--- src/rtl/full_adder_cell.sv ---
// full_adder_cell: WIDTH-bit ripple-carry adder with a registered, valid-tagged copy.
// Ports: clk, rst_n (sync, active-low), x, y, c_in, in_valid -> z, c_out, z_q, c_out_q, out_valid.
module full_adder_cell #(
    parameter int unsigned WIDTH = 1
) (
    input  logic             clk,
    input  logic             rst_n,
    input  logic [WIDTH-1:0] x,
    input  logic [WIDTH-1:0] y,
    input  logic             c_in,
    input  logic             in_valid,
    output logic [WIDTH-1:0] z,
    output logic             c_out,
    output logic [WIDTH-1:0] z_q,
    output logic             c_out_q,
    output logic             out_valid
);

    logic [WIDTH:0]   carry;
    logic [WIDTH-1:0] sum;

    assign carry[0] = c_in;

    // One full-adder cell per bit; carry ripples LSB to MSB.
    for (genvar i = 0; i < WIDTH; i++) begin : g_bit
        assign sum[i]     = x[i] ^ y[i] ^ carry[i];
        assign carry[i+1] = (x[i] & y[i])
                          | (x[i] & carry[i])
                          | (y[i] & carry[i]);
    end

    assign z     = sum;
    assign c_out = carry[WIDTH];

    // Result registers hold when idle; only the valid flag drops.
    always_ff @(posedge clk) begin
        if (!rst_n) begin
            z_q       <= '0;
            c_out_q   <= 1'b0;
            out_valid <= 1'b0;
        end else if (in_valid) begin
            z_q       <= sum;
            c_out_q   <= carry[WIDTH];
            out_valid <= 1'b1;
        end else begin
            out_valid <= 1'b0;
        end
    end

endmodule

--- config.mk ---
export PLATFORM = asap7
export DESIGN_NAME = full_adder_cell
export DESIGN_NICKNAME = d
export VERILOG_FILES = /design/src/rtl/full_adder_cell.sv
export SDC_FILE = /design/constraint.sdc
export NUM_CORES = 1
export LEC_CHECK = 0
export ABC_CLOCK_PERIOD_IN_PS = 340
export CAP_MARGIN = 5
export CORE_AREA = 1 1 5.1 5.3
export CORNER = TC
export CTS_CLUSTER_SIZE = 40
export DETAILED_ROUTE_END_ITERATION = 16
export DIE_AREA = 0 0 6.1 6.3
export DONT_BUFFER_PORTS = 1
export SETUP_SLACK_MARGIN = 5.0
export SYNTH_ARGS = -nofsm -noshare
export SYNTH_HDL_FRONTEND = slang
export SYNTH_SLANG_ARGS = --single-unit
export TNS_END_PERCENT = 50
--- constraint.sdc ---
# times in ps, capacitances in fF
create_clock -name clk -period 340 [get_ports clk]
set_input_delay 17 -clock clk [delete_from_list [all_inputs] [get_ports clk]]
set_output_delay 17 -clock clk [all_outputs]
set_load 2 [all_outputs]
==> results of run 1 <==
## metrics by stage
stage               utilization  cell area, sq um  hold slack, ps  worst slack [ps]
floorplan                     -              1.82            23.0               207
global placement          0.164              2.70            23.5               202
detailed placement        0.164              2.70            23.6               201
CTS                       0.196              3.21           0.530               221
global route              0.200              3.28           0.538               212
finish                    0.200              3.28           0.781               222
## cell usage in the layout, fill, tap and decap left out, drive strengths merged
cell type and n:
BUF 8, OA211 2, INV 5, FA 1, NAND2 2, DFFHQN 3, AND2 1
## flip-flops by register name (all words and copies together) (netlist names)
signal / flops
out_valid: 1
z_q: 1
c_out_q: 1
## synthesized netlist by cell type
library cell / instances / area (sq um)
DFFHQNx1: 3 / 0.875
INVx1: 3 / 0.131
INVx2: 2 / 0.117
NAND2x1: 2 / 0.175
OA211x2: 2 / 0.233
AND2x2: 1 / 0.0875
FAx1: 1 / 0.204
## final cells by class
cell class,count,share of cell area
flip-flops and latches,3,0.267
well taps,30,0.267
multi-input cells,6,0.213
clock buffers,4,0.0889
repair buffers,4,0.0889
inverters,5,0.0756
## path summary, 6_finish.rpt
| kind | slack (ps) | cells after the start | to |
|---|---|---|---|
| worst max-delay path | 222 | 1 | z_q |
| worst min-delay path | 0.8 | 1 | c_out_q$_SDFFE_PN0P_ |
| worst max register to register | 235 | 2 | z_q$_SDFFE_PN0P_ |
| worst min register to register | 82 | 2 | c_out_q$_SDFFE_PN0P_ |
## cell families after synthesis
family,Yosys count,synth area share
AOI/OAI and AO/OA,2,0.128
adders and majority gates,1,0.112
buffers and inverters,5,0.136
DFF,3,0.480
and+or+nand+nor,3,0.144
## report_power, final
group          internal (uW)  total, uW  switching (uW)
registers               11.3       11.7           0.316
clock network           11.7       17.4            5.69
logic                   2.11       4.71            2.60
total                   25.2       33.8            8.61
## layer usage
layer,wire [um],global-route usage,vias up
M7,0,0,-
M3,16,0.0260,15
M2,7,0.0164,63
M1,-,-,54
M5,8,0.0305,0
M4,6,0.0126,13
M6,0,0,0
## timing repair
action | CTS | global route
hold buffers | 3 | 1
hold endpoints to repair | 3 | 1
setup buffers | 0 | 0
endpoints found under the setup margin | 0 | 0
==> impl_metrics.ini, run 1 <==
[finish]
areaGrowthSynthToFinish_pct = 80.0
fin_cells = 52
nNetsFinal = 30
diodes = 0
multi_input_comb_area_sq_um = 0.700
num-fill-cells = 85
ff_latch_area_sq_um = 0.875
drive_gt1_frac = 0.591

[power]
power_uw = 33.8
p_per_area_nw_per_um2 = 10300
peakVddDrop_mv = 1.26
p_leak_uw = 0.00192

[cts]
cts_buffers = 3
clkLatencyLatePin_ps = 34
clock_sinks = 3
clockBufferDepth = 2
tritoncts = built
clk_pin_slew_ps = 10
root_buffer = BUFx2
post_cts_resize_count = 0
h-tree-depth = 1

[timing]
maxSlewViolCount = 0
fin_crit_ps = 118
clock_skew_ps = 0
fmax_mhz = 8460
relSlewSlack = 0.810
finalSetupViolCount = 0
worst_pin_slew_ps = 60.7
rsz0062_at_grt = no
hold_viol = 0
tns_ps = 0
fin_crit_sh = 0.348

[synth]
ys_seq_area_frac = 0.480
synth_warnings = 1
synth_seq_cells = 3
synth_nets = 21
synth_area_sq_um = 1.82
syn_inst = 14
synth_cell_type_count = 7
postSynthAreaPerCell_sq_um = 0.130

[setup_path]
crit_arrival_ps = 101
path_cells = INVx2
cpPeakStageDelay_ps = 51
timing.rr.start = z_q$_SDFFE_PN0P_
critPathLaunch = z_q$_SDFFE_PN0P_
cp-start-kind = flop
crit_family = flip-flops
worstSetupEndpointType = output port
cp.buffers_inverters = 1
worstPathMaxFanout = 2
cp_slowest_cell = DFFHQNx1
required_ps = 323
critical_path_class = reg2out

[drt]
wl_per_cell_um = 0.731
viasPerCell = 2.79
routed_wl_um = 38
first_pass_iters = 1
via_count = 145
drc = 0
drtIter0Drc = 0
ant_nets = 0

[global_route]
grt_pass1_vias = 184
grt_pass1_wl_um = 68
grt_util_all_layers = 0.0167
grt-ovfl-total = 0
grt_max_degree = 5

[worst_hold_path]
hold_path.class = in2reg
worstHoldStart = rst_n

[placed_design]
dp.cells = 44
port_buffers = 0
gp_congestion = 0.457
dpl.hpwl_um = 29.9

[floorplanning]
core_area_sq_um = 16.4
start_util = 0.111
die_y_um = 6.30
die_w_um = 6.10
dieArea_sq_um = 38.4
num_io_pins = 11
rows = 15

[run_status]
status = finished clean

[flow_run]
max_cap_viol_count = 0
Note: power is estimated with default switching activity, not from simulation.
==> run 2: changes to the inputs <==
--- a/config.mk
+++ b/config.mk
@@ -5,7 +5,7 @@
 export SDC_FILE = /design/constraint.sdc
 export NUM_CORES = 1
 export LEC_CHECK = 0
-export ABC_CLOCK_PERIOD_IN_PS = 340
+export ABC_CLOCK_PERIOD_IN_PS = 116
 export CAP_MARGIN = 5
 export CORE_AREA = 1 1 5.1 5.3
 export CORNER = TC
==> constraint.sdc (replaced) <==
# times in ps, capacitances in fF
create_clock -name clk -period 116 [get_ports clk]
set_input_delay 5.8 -clock clk [delete_from_list [all_inputs] [get_ports clk]]
set_output_delay 5.8 -clock clk [all_outputs]
set_load 2 [all_outputs]
==> run 2 against run 1 <==
Effect of this change:
- the run now ends with setup timing unresolved
- clock power grew to 2.9 times the previous value
- first-iteration DRC count stayed put
- combinational power grew to 4.4 times the previous value
- final cell count is 5.8% higher
- total power grew to 3.1 times the previous value
- sequential share of layout area is 2.9 points lower
- critical path depth is 1 higher
- flip-flop and latch count stayed put
- hold slack better by 9.0 ps
- critical path type unchanged
- largest cell class unchanged
==> impl_metrics.ini, run 2 (synthesized netlist as in run 1, its figures left out) <==
[power]
p_per_area_nw_per_um2 = 28400
peakVddDrop_mv = 3.30
p_leak_uw = 0.00263

[finish]
areaGrowthSynthToFinish_pct = 102
diodes = 0
nNetsFinal = 33
fin_area_sq_um = 3.67
num-fill-cells = 78
largestRegisters = c_out_q: 1 flops, out_valid: 1 flops, z_q: 1 flops
drive_gt1_frac = 0.640
layout_commonest_cell = BUFx2
final_cell_mix = 7 x BUFx2, 3 x INVx1, 3 x DFFHQNx1

[timing]
relSlewSlack = 0.800
worst_pin_slew_ps = 64.0
tns_ps = -10.8
fmax_mhz = 8300
finalSetupViolCount = 4
fin_crit_sh = 1.04
hold_viol = 0
maxSlewViolCount = 0
fin_ws_ps = -4.46
rsz0062_at_grt = yes
fin_crit_ps = 120
clock_skew_ps = 0

[flow_run]
max_cap_viol_count = 0

[setup_path]
crit_arrival_ps = 115
reg2reg_slack_ps = -1
cp-start-kind = flop
critical_path_class = reg2out
cp_slowest_cell = DFFHQNx1
path_cells = INVx2, BUFx6f
required_ps = 110
cpPeakStageDelay_ps = 52
worstPathMaxFanout = 2
worstSetupEndpointType = output port

[floorplanning]
die_y_um = 6.30
core_area_sq_um = 16.4
die_w_um = 6.10
dieArea_sq_um = 38.4
num_io_pins = 11
start_util = 0.111
rows = 15

[placed_design]
place_area_sq_um = 2.87
port_buffers = 0
gp_congestion = 0.457
pre_cts_slack_ps = -12.1
dpl.hpwl_um = 31.1

[global_route]
grt_pass1_wl_um = 60
grtUsagem2 = 0.0153
grt_max_degree = 6
grt_util_all_layers = 0.0148
grt-ovfl-total = 0
grt_pass1_vias = 164
busiest_layer = M5
m4_usage = 0.0172
grtUsagem3 = 0.0171

[drt]
via_count = 150
first_pass_iters = 1
drc = 0
routed_wl_um = 36
viasPerCell = 2.73
drtIter0Drc = 0
wl_per_cell_um = 0.655
ant_nets = 0

[run_status]
violations = setup timing
status = complete, but fails checks

[cts]
clkLatencyLatePin_ps = 34
clockBufferDepth = 2
clock_sinks = 3
clk_pin_slew_ps = 9
h-tree-depth = 1
root_buffer = BUFx2
tritoncts = built
cts_buffers = 3

[worst_hold_path]
hold_path.class = in2reg
[run 2: cell count changes in the layout (fill, tap and decap cells not counted)]
cell    change
BUFx2       -1
BUFx3       +2
BUFx6f      +2
[run 2: repair_timing]
| item | 4_1_cts | 5_1_grt |
|---|---|---|
| cloned | 0 | 0 |
| setup buffers | 2 | 0 |
| pin swaps | 2 | 1 |
| hold buffers | 3 | 0 |
| gates resized for setup | 0 | 2 |
| endpoints found under the setup margin | 2 | 4 |
| hold endpoints to repair | 3 | 0 |
[run 2: layout make-up]
type	instances	area, sq um	area share
well taps	30	0.875	0.238
inverters	5	0.248	0.0675
multi-input cells	6	0.700	0.190
flip-flops and latches	3	0.875	0.238
repair buffers	7	0.685	0.187
clock buffers	4	0.292	0.0794
[run 2: where the power goes]
group	switching, uW	internal, uW	leakage (uW)
clock	15.4	34.3	0.000273
combinational	9.54	11.1	0.00168
sequential	0.931	33.3	0.000682
[run 2: layer usage]
layer | up-vias | wire length [um]
M7 | - | 0
M2 | 66 | 8
M1 | 60 | -
M3 | 13 | 14
M6 | 0 | 0
M5 | 0 | 8
M4 | 11 | 5
[run 2: worst paths after layout]
path / depth (start not counted) / end / startpoint
setup / recovery: 2 / c_out_q / c_out_q$_SDFFE_PN0P_
hold / removal: 2 / z_q$_SDFFE_PN0P_ / rst_n
setup reg to reg: 3 / z_q$_SDFFE_PN0P_ / z_q$_SDFFE_PN0P_
hold reg to reg: 3 / c_out_q$_SDFFE_PN0P_ / c_out_q$_SDFFE_PN0P_
[run 2: stage by stage]
step                      power (uW)  hold slack (ps)  instances  utilization
after floorplan                 45.4             11.8         14            -
after global placement          48.7             12.3         46        0.175
after detailed placement        48.8             12.2         46        0.175
after CTS                        103             9.37         55        0.217
after global routing             109             8.01         55        0.224
final                            104             9.76         55        0.224
[run 2: worst max-delay path, delay by kind of cell (launching register included)]
kind	cells	cell delay, ps
DFF	1	52
buffers and inverters	2	29
==> run 3: changes to the inputs <==
--- a/config.mk
+++ b/config.mk
@@ -5,6 +5,7 @@
 export SDC_FILE = /design/constraint.sdc
 export NUM_CORES = 1
 export LEC_CHECK = 0
+export ABC_AREA = 1
 export ABC_CLOCK_PERIOD_IN_PS = 116
 export CAP_MARGIN = 5
 export CORE_AREA = 1 1 5.1 5.3
==> run 3 against run 2 <==
Effect of this change:
- the flow still finishes with violations (setup timing)
- final cell count is 3.6% higher
- total power is 3.3% higher
- combinational power is 18% higher
- clock power is 1% lower
- utilization is 2.0 points higher
==> impl_metrics.ini, run 3 <==
[run_status]
status = complete, but fails checks
violations = setup timing

[finish]
layout_commonest_cell = BUFx2
largestRegisters = c_out_q: 1 flops, out_valid: 1 flops, z_q: 1 flops
post-route-util = 0.244
fin_area_sq_um = 3.99
final_cell_mix = 7 x BUFx2, 3 x INVx1, 3 x AND2x2, 3 x DFFHQNx1
areaGrowthSynthToFinish_pct = 86.4
nNetsFinal = 35
num-fill-cells = 89
diodes = 0
drive_gt1_frac = 0.667
fin_cells = 57

[placed_design]
dp.cells = 48
port_buffers = 0
dpl.hpwl_um = 34.3
gp_congestion = 0.501
pre_cts_slack_ps = -0.212
place_area_sq_um = 3.19

[timing]
finalSetupViolCount = 4
fmax_mhz = 8140
fin_crit_sh = 1.06
fin_crit_ps = 123
worst_pin_slew_ps = 48.8
maxSlewViolCount = 0
fin_ws_ps = -6.89
holdWs_ps = 3.02
hold_viol = 0
relSlewSlack = 0.847
rsz0062_at_grt = yes
clock_skew_ps = 0

[setup_path]
crit_arrival_ps = 117
worstSetupEndpointType = output port
r2r-end = c_out_q$_SDFFE_PN0P_
critical_path_class = reg2out
cp-start-kind = flop
required_ps = 110
worstPathMaxFanout = 2
reg2reg_slack_ps = -4
timing.rr.start = c_out_q$_SDFFE_PN0P_
ff2ff_path_depth = 4

[worst_hold_path]
hold_path.class = in2reg
worstHoldStart = in_valid
holdPathStages = 2
min_to = out_valid$_SDFF_PN0_

[power]
peakVddDrop_mv = 3.74
p_per_area_nw_per_um2 = 27000
p_leak_uw = 0.00291

[synth]
synth_seq_cells = 3
synth_cell_type_count = 7
ys_seq_area_frac = 0.408
postSynthAreaPerCell_sq_um = 0.134
synth_commonest_cells = 3 x AND2x2, 3 x DFFHQNx1, 3 x INVx1
synth_area_leaders = DFFHQNx1 41%, NOR2x2 14%, AND2x2 12%
synth_area_sq_um = 2.14
synth_nets = 23
synth_warnings = 1
synth_largest_area_cell = DFFHQNx1
synth_top_cell_area_share = 0.408
async_flop_share = 0
ys.flop_type = DFFHQNx1
syn_inst = 16

[global_route]
grt_util_all_layers = 0.0181
grt_max_degree = 6
grt-ovfl-total = 0
grt_pass1_wl_um = 73
grt_pass1_vias = 174

[cts]
tritoncts = built
clockBufferDepth = 2
clk_pin_slew_ps = 9
clkLatencyLatePin_ps = 33
clock_sinks = 3
h-tree-depth = 1
root_buffer = BUFx2
cts_buffers = 3

[floorplanning]
start_util = 0.131
rows = 15
die_y_um = 6.30
core_area_sq_um = 16.4
dieArea_sq_um = 38.4
die_w_um = 6.10
num_io_pins = 11

[drt]
first_pass_iters = 1
routed_wl_um = 40
drtIter0Drc = 0
via_count = 150
wl_m4_um = 14
m3_length_um = 11
wl_per_cell_um = 0.702
viasPerCell = 2.63
drt-m2-wl_um = 14
ant_nets = 0
drc = 0

[flow_run]
max_cap_viol_count = 0
[run 3: what timing repair did]
action | 4_1_cts | 5_1_grt
hold buffers | 3 | 0
endpoints found under the setup margin | 2 | 4
resized for setup | 2 | 0
hold endpoints to repair | 3 | 0
setup buffers | 2 | 0
[run 3: layout make-up]
cell class | instances | area [sq um] | area share
timing repair buffer | 7 | 0.685 | 0.172
clock buffer | 4 | 0.292 | 0.0730
sequential | 3 | 0.875 | 0.219
inverter | 5 | 0.277 | 0.0693
tap | 30 | 0.875 | 0.219
multi-input combinational | 8 | 0.991 | 0.248
[run 3: critical path, stage by stage, from the launching register on]
cell and delay [ps]:
DFFHQNx1 54, INVx3 12, BUFx6f 17
[run 3: worst max-delay path by stage]
stage,start,to,slack (ps),cells after the start
after global placement,x,z_q$_SDFFE_PN0P_,2,3
after CTS,z_q$_SDFFE_PN0P_,z_q,-8,2
after global routing,c_out_q$_SDFFE_PN0P_,c_out_q,-10,2
after detailed placement,x,z_q$_SDFFE_PN0P_,-0.2,3
final,z_q$_SDFFE_PN0P_,z_q,-7,2
after floorplan,c_out_q$_SDFFE_PN0P_,c_out_q$_SDFFE_PN0P_,6,3
[run 3: per-stage QoR]
step                      power (uW)  setup TNS (ps)
after floorplan                 49.1               0
after global placement          52.3               0
after detailed placement        52.5          -0.212
after CTS                        109           -22.6
after global routing             112           -34.6
final                            108           -21.5
[run 3: cells by family (layout without fill, tap and decap cells)]
kind of cell,Yosys count,in the layout,share of synthesized area
adder cells (fa/ha/maj),1,1,0.0952
AO/OA/AOI/OAI,2,2,0.109
buffers and inverters,5,16,0.129
flip-flops,3,3,0.408
AND/OR/NAND/NOR,5,5,0.259
[run 3: per-layer routing]
layer | GRT usage | part of all wire | vias up
M7 | 0 | 0 | -
M6 | 0 | 0 | 0
M5 | 0.0131 | 0 | 0
M4 | 0.0367 | 0.35 | 2
M3 | 0.0187 | 0.28 | 15
M2 | 0.0277 | 0.35 | 69
M1 | - | - | 64
[run 3: power by group]
| group | switching, uW | leakage (uW) | internal (uW) | total (uW) |
|---|---|---|---|---|
| logic | 12.0 | 0.00195 | 12.3 | 24.3 |
| clock network | 14.8 | 0.000273 | 34.3 | 49.0 |
| registers | 1.30 | 0.000682 | 33.3 | 34.6 |
| total | 28.1 | 0.00291 | 79.8 | 108 |
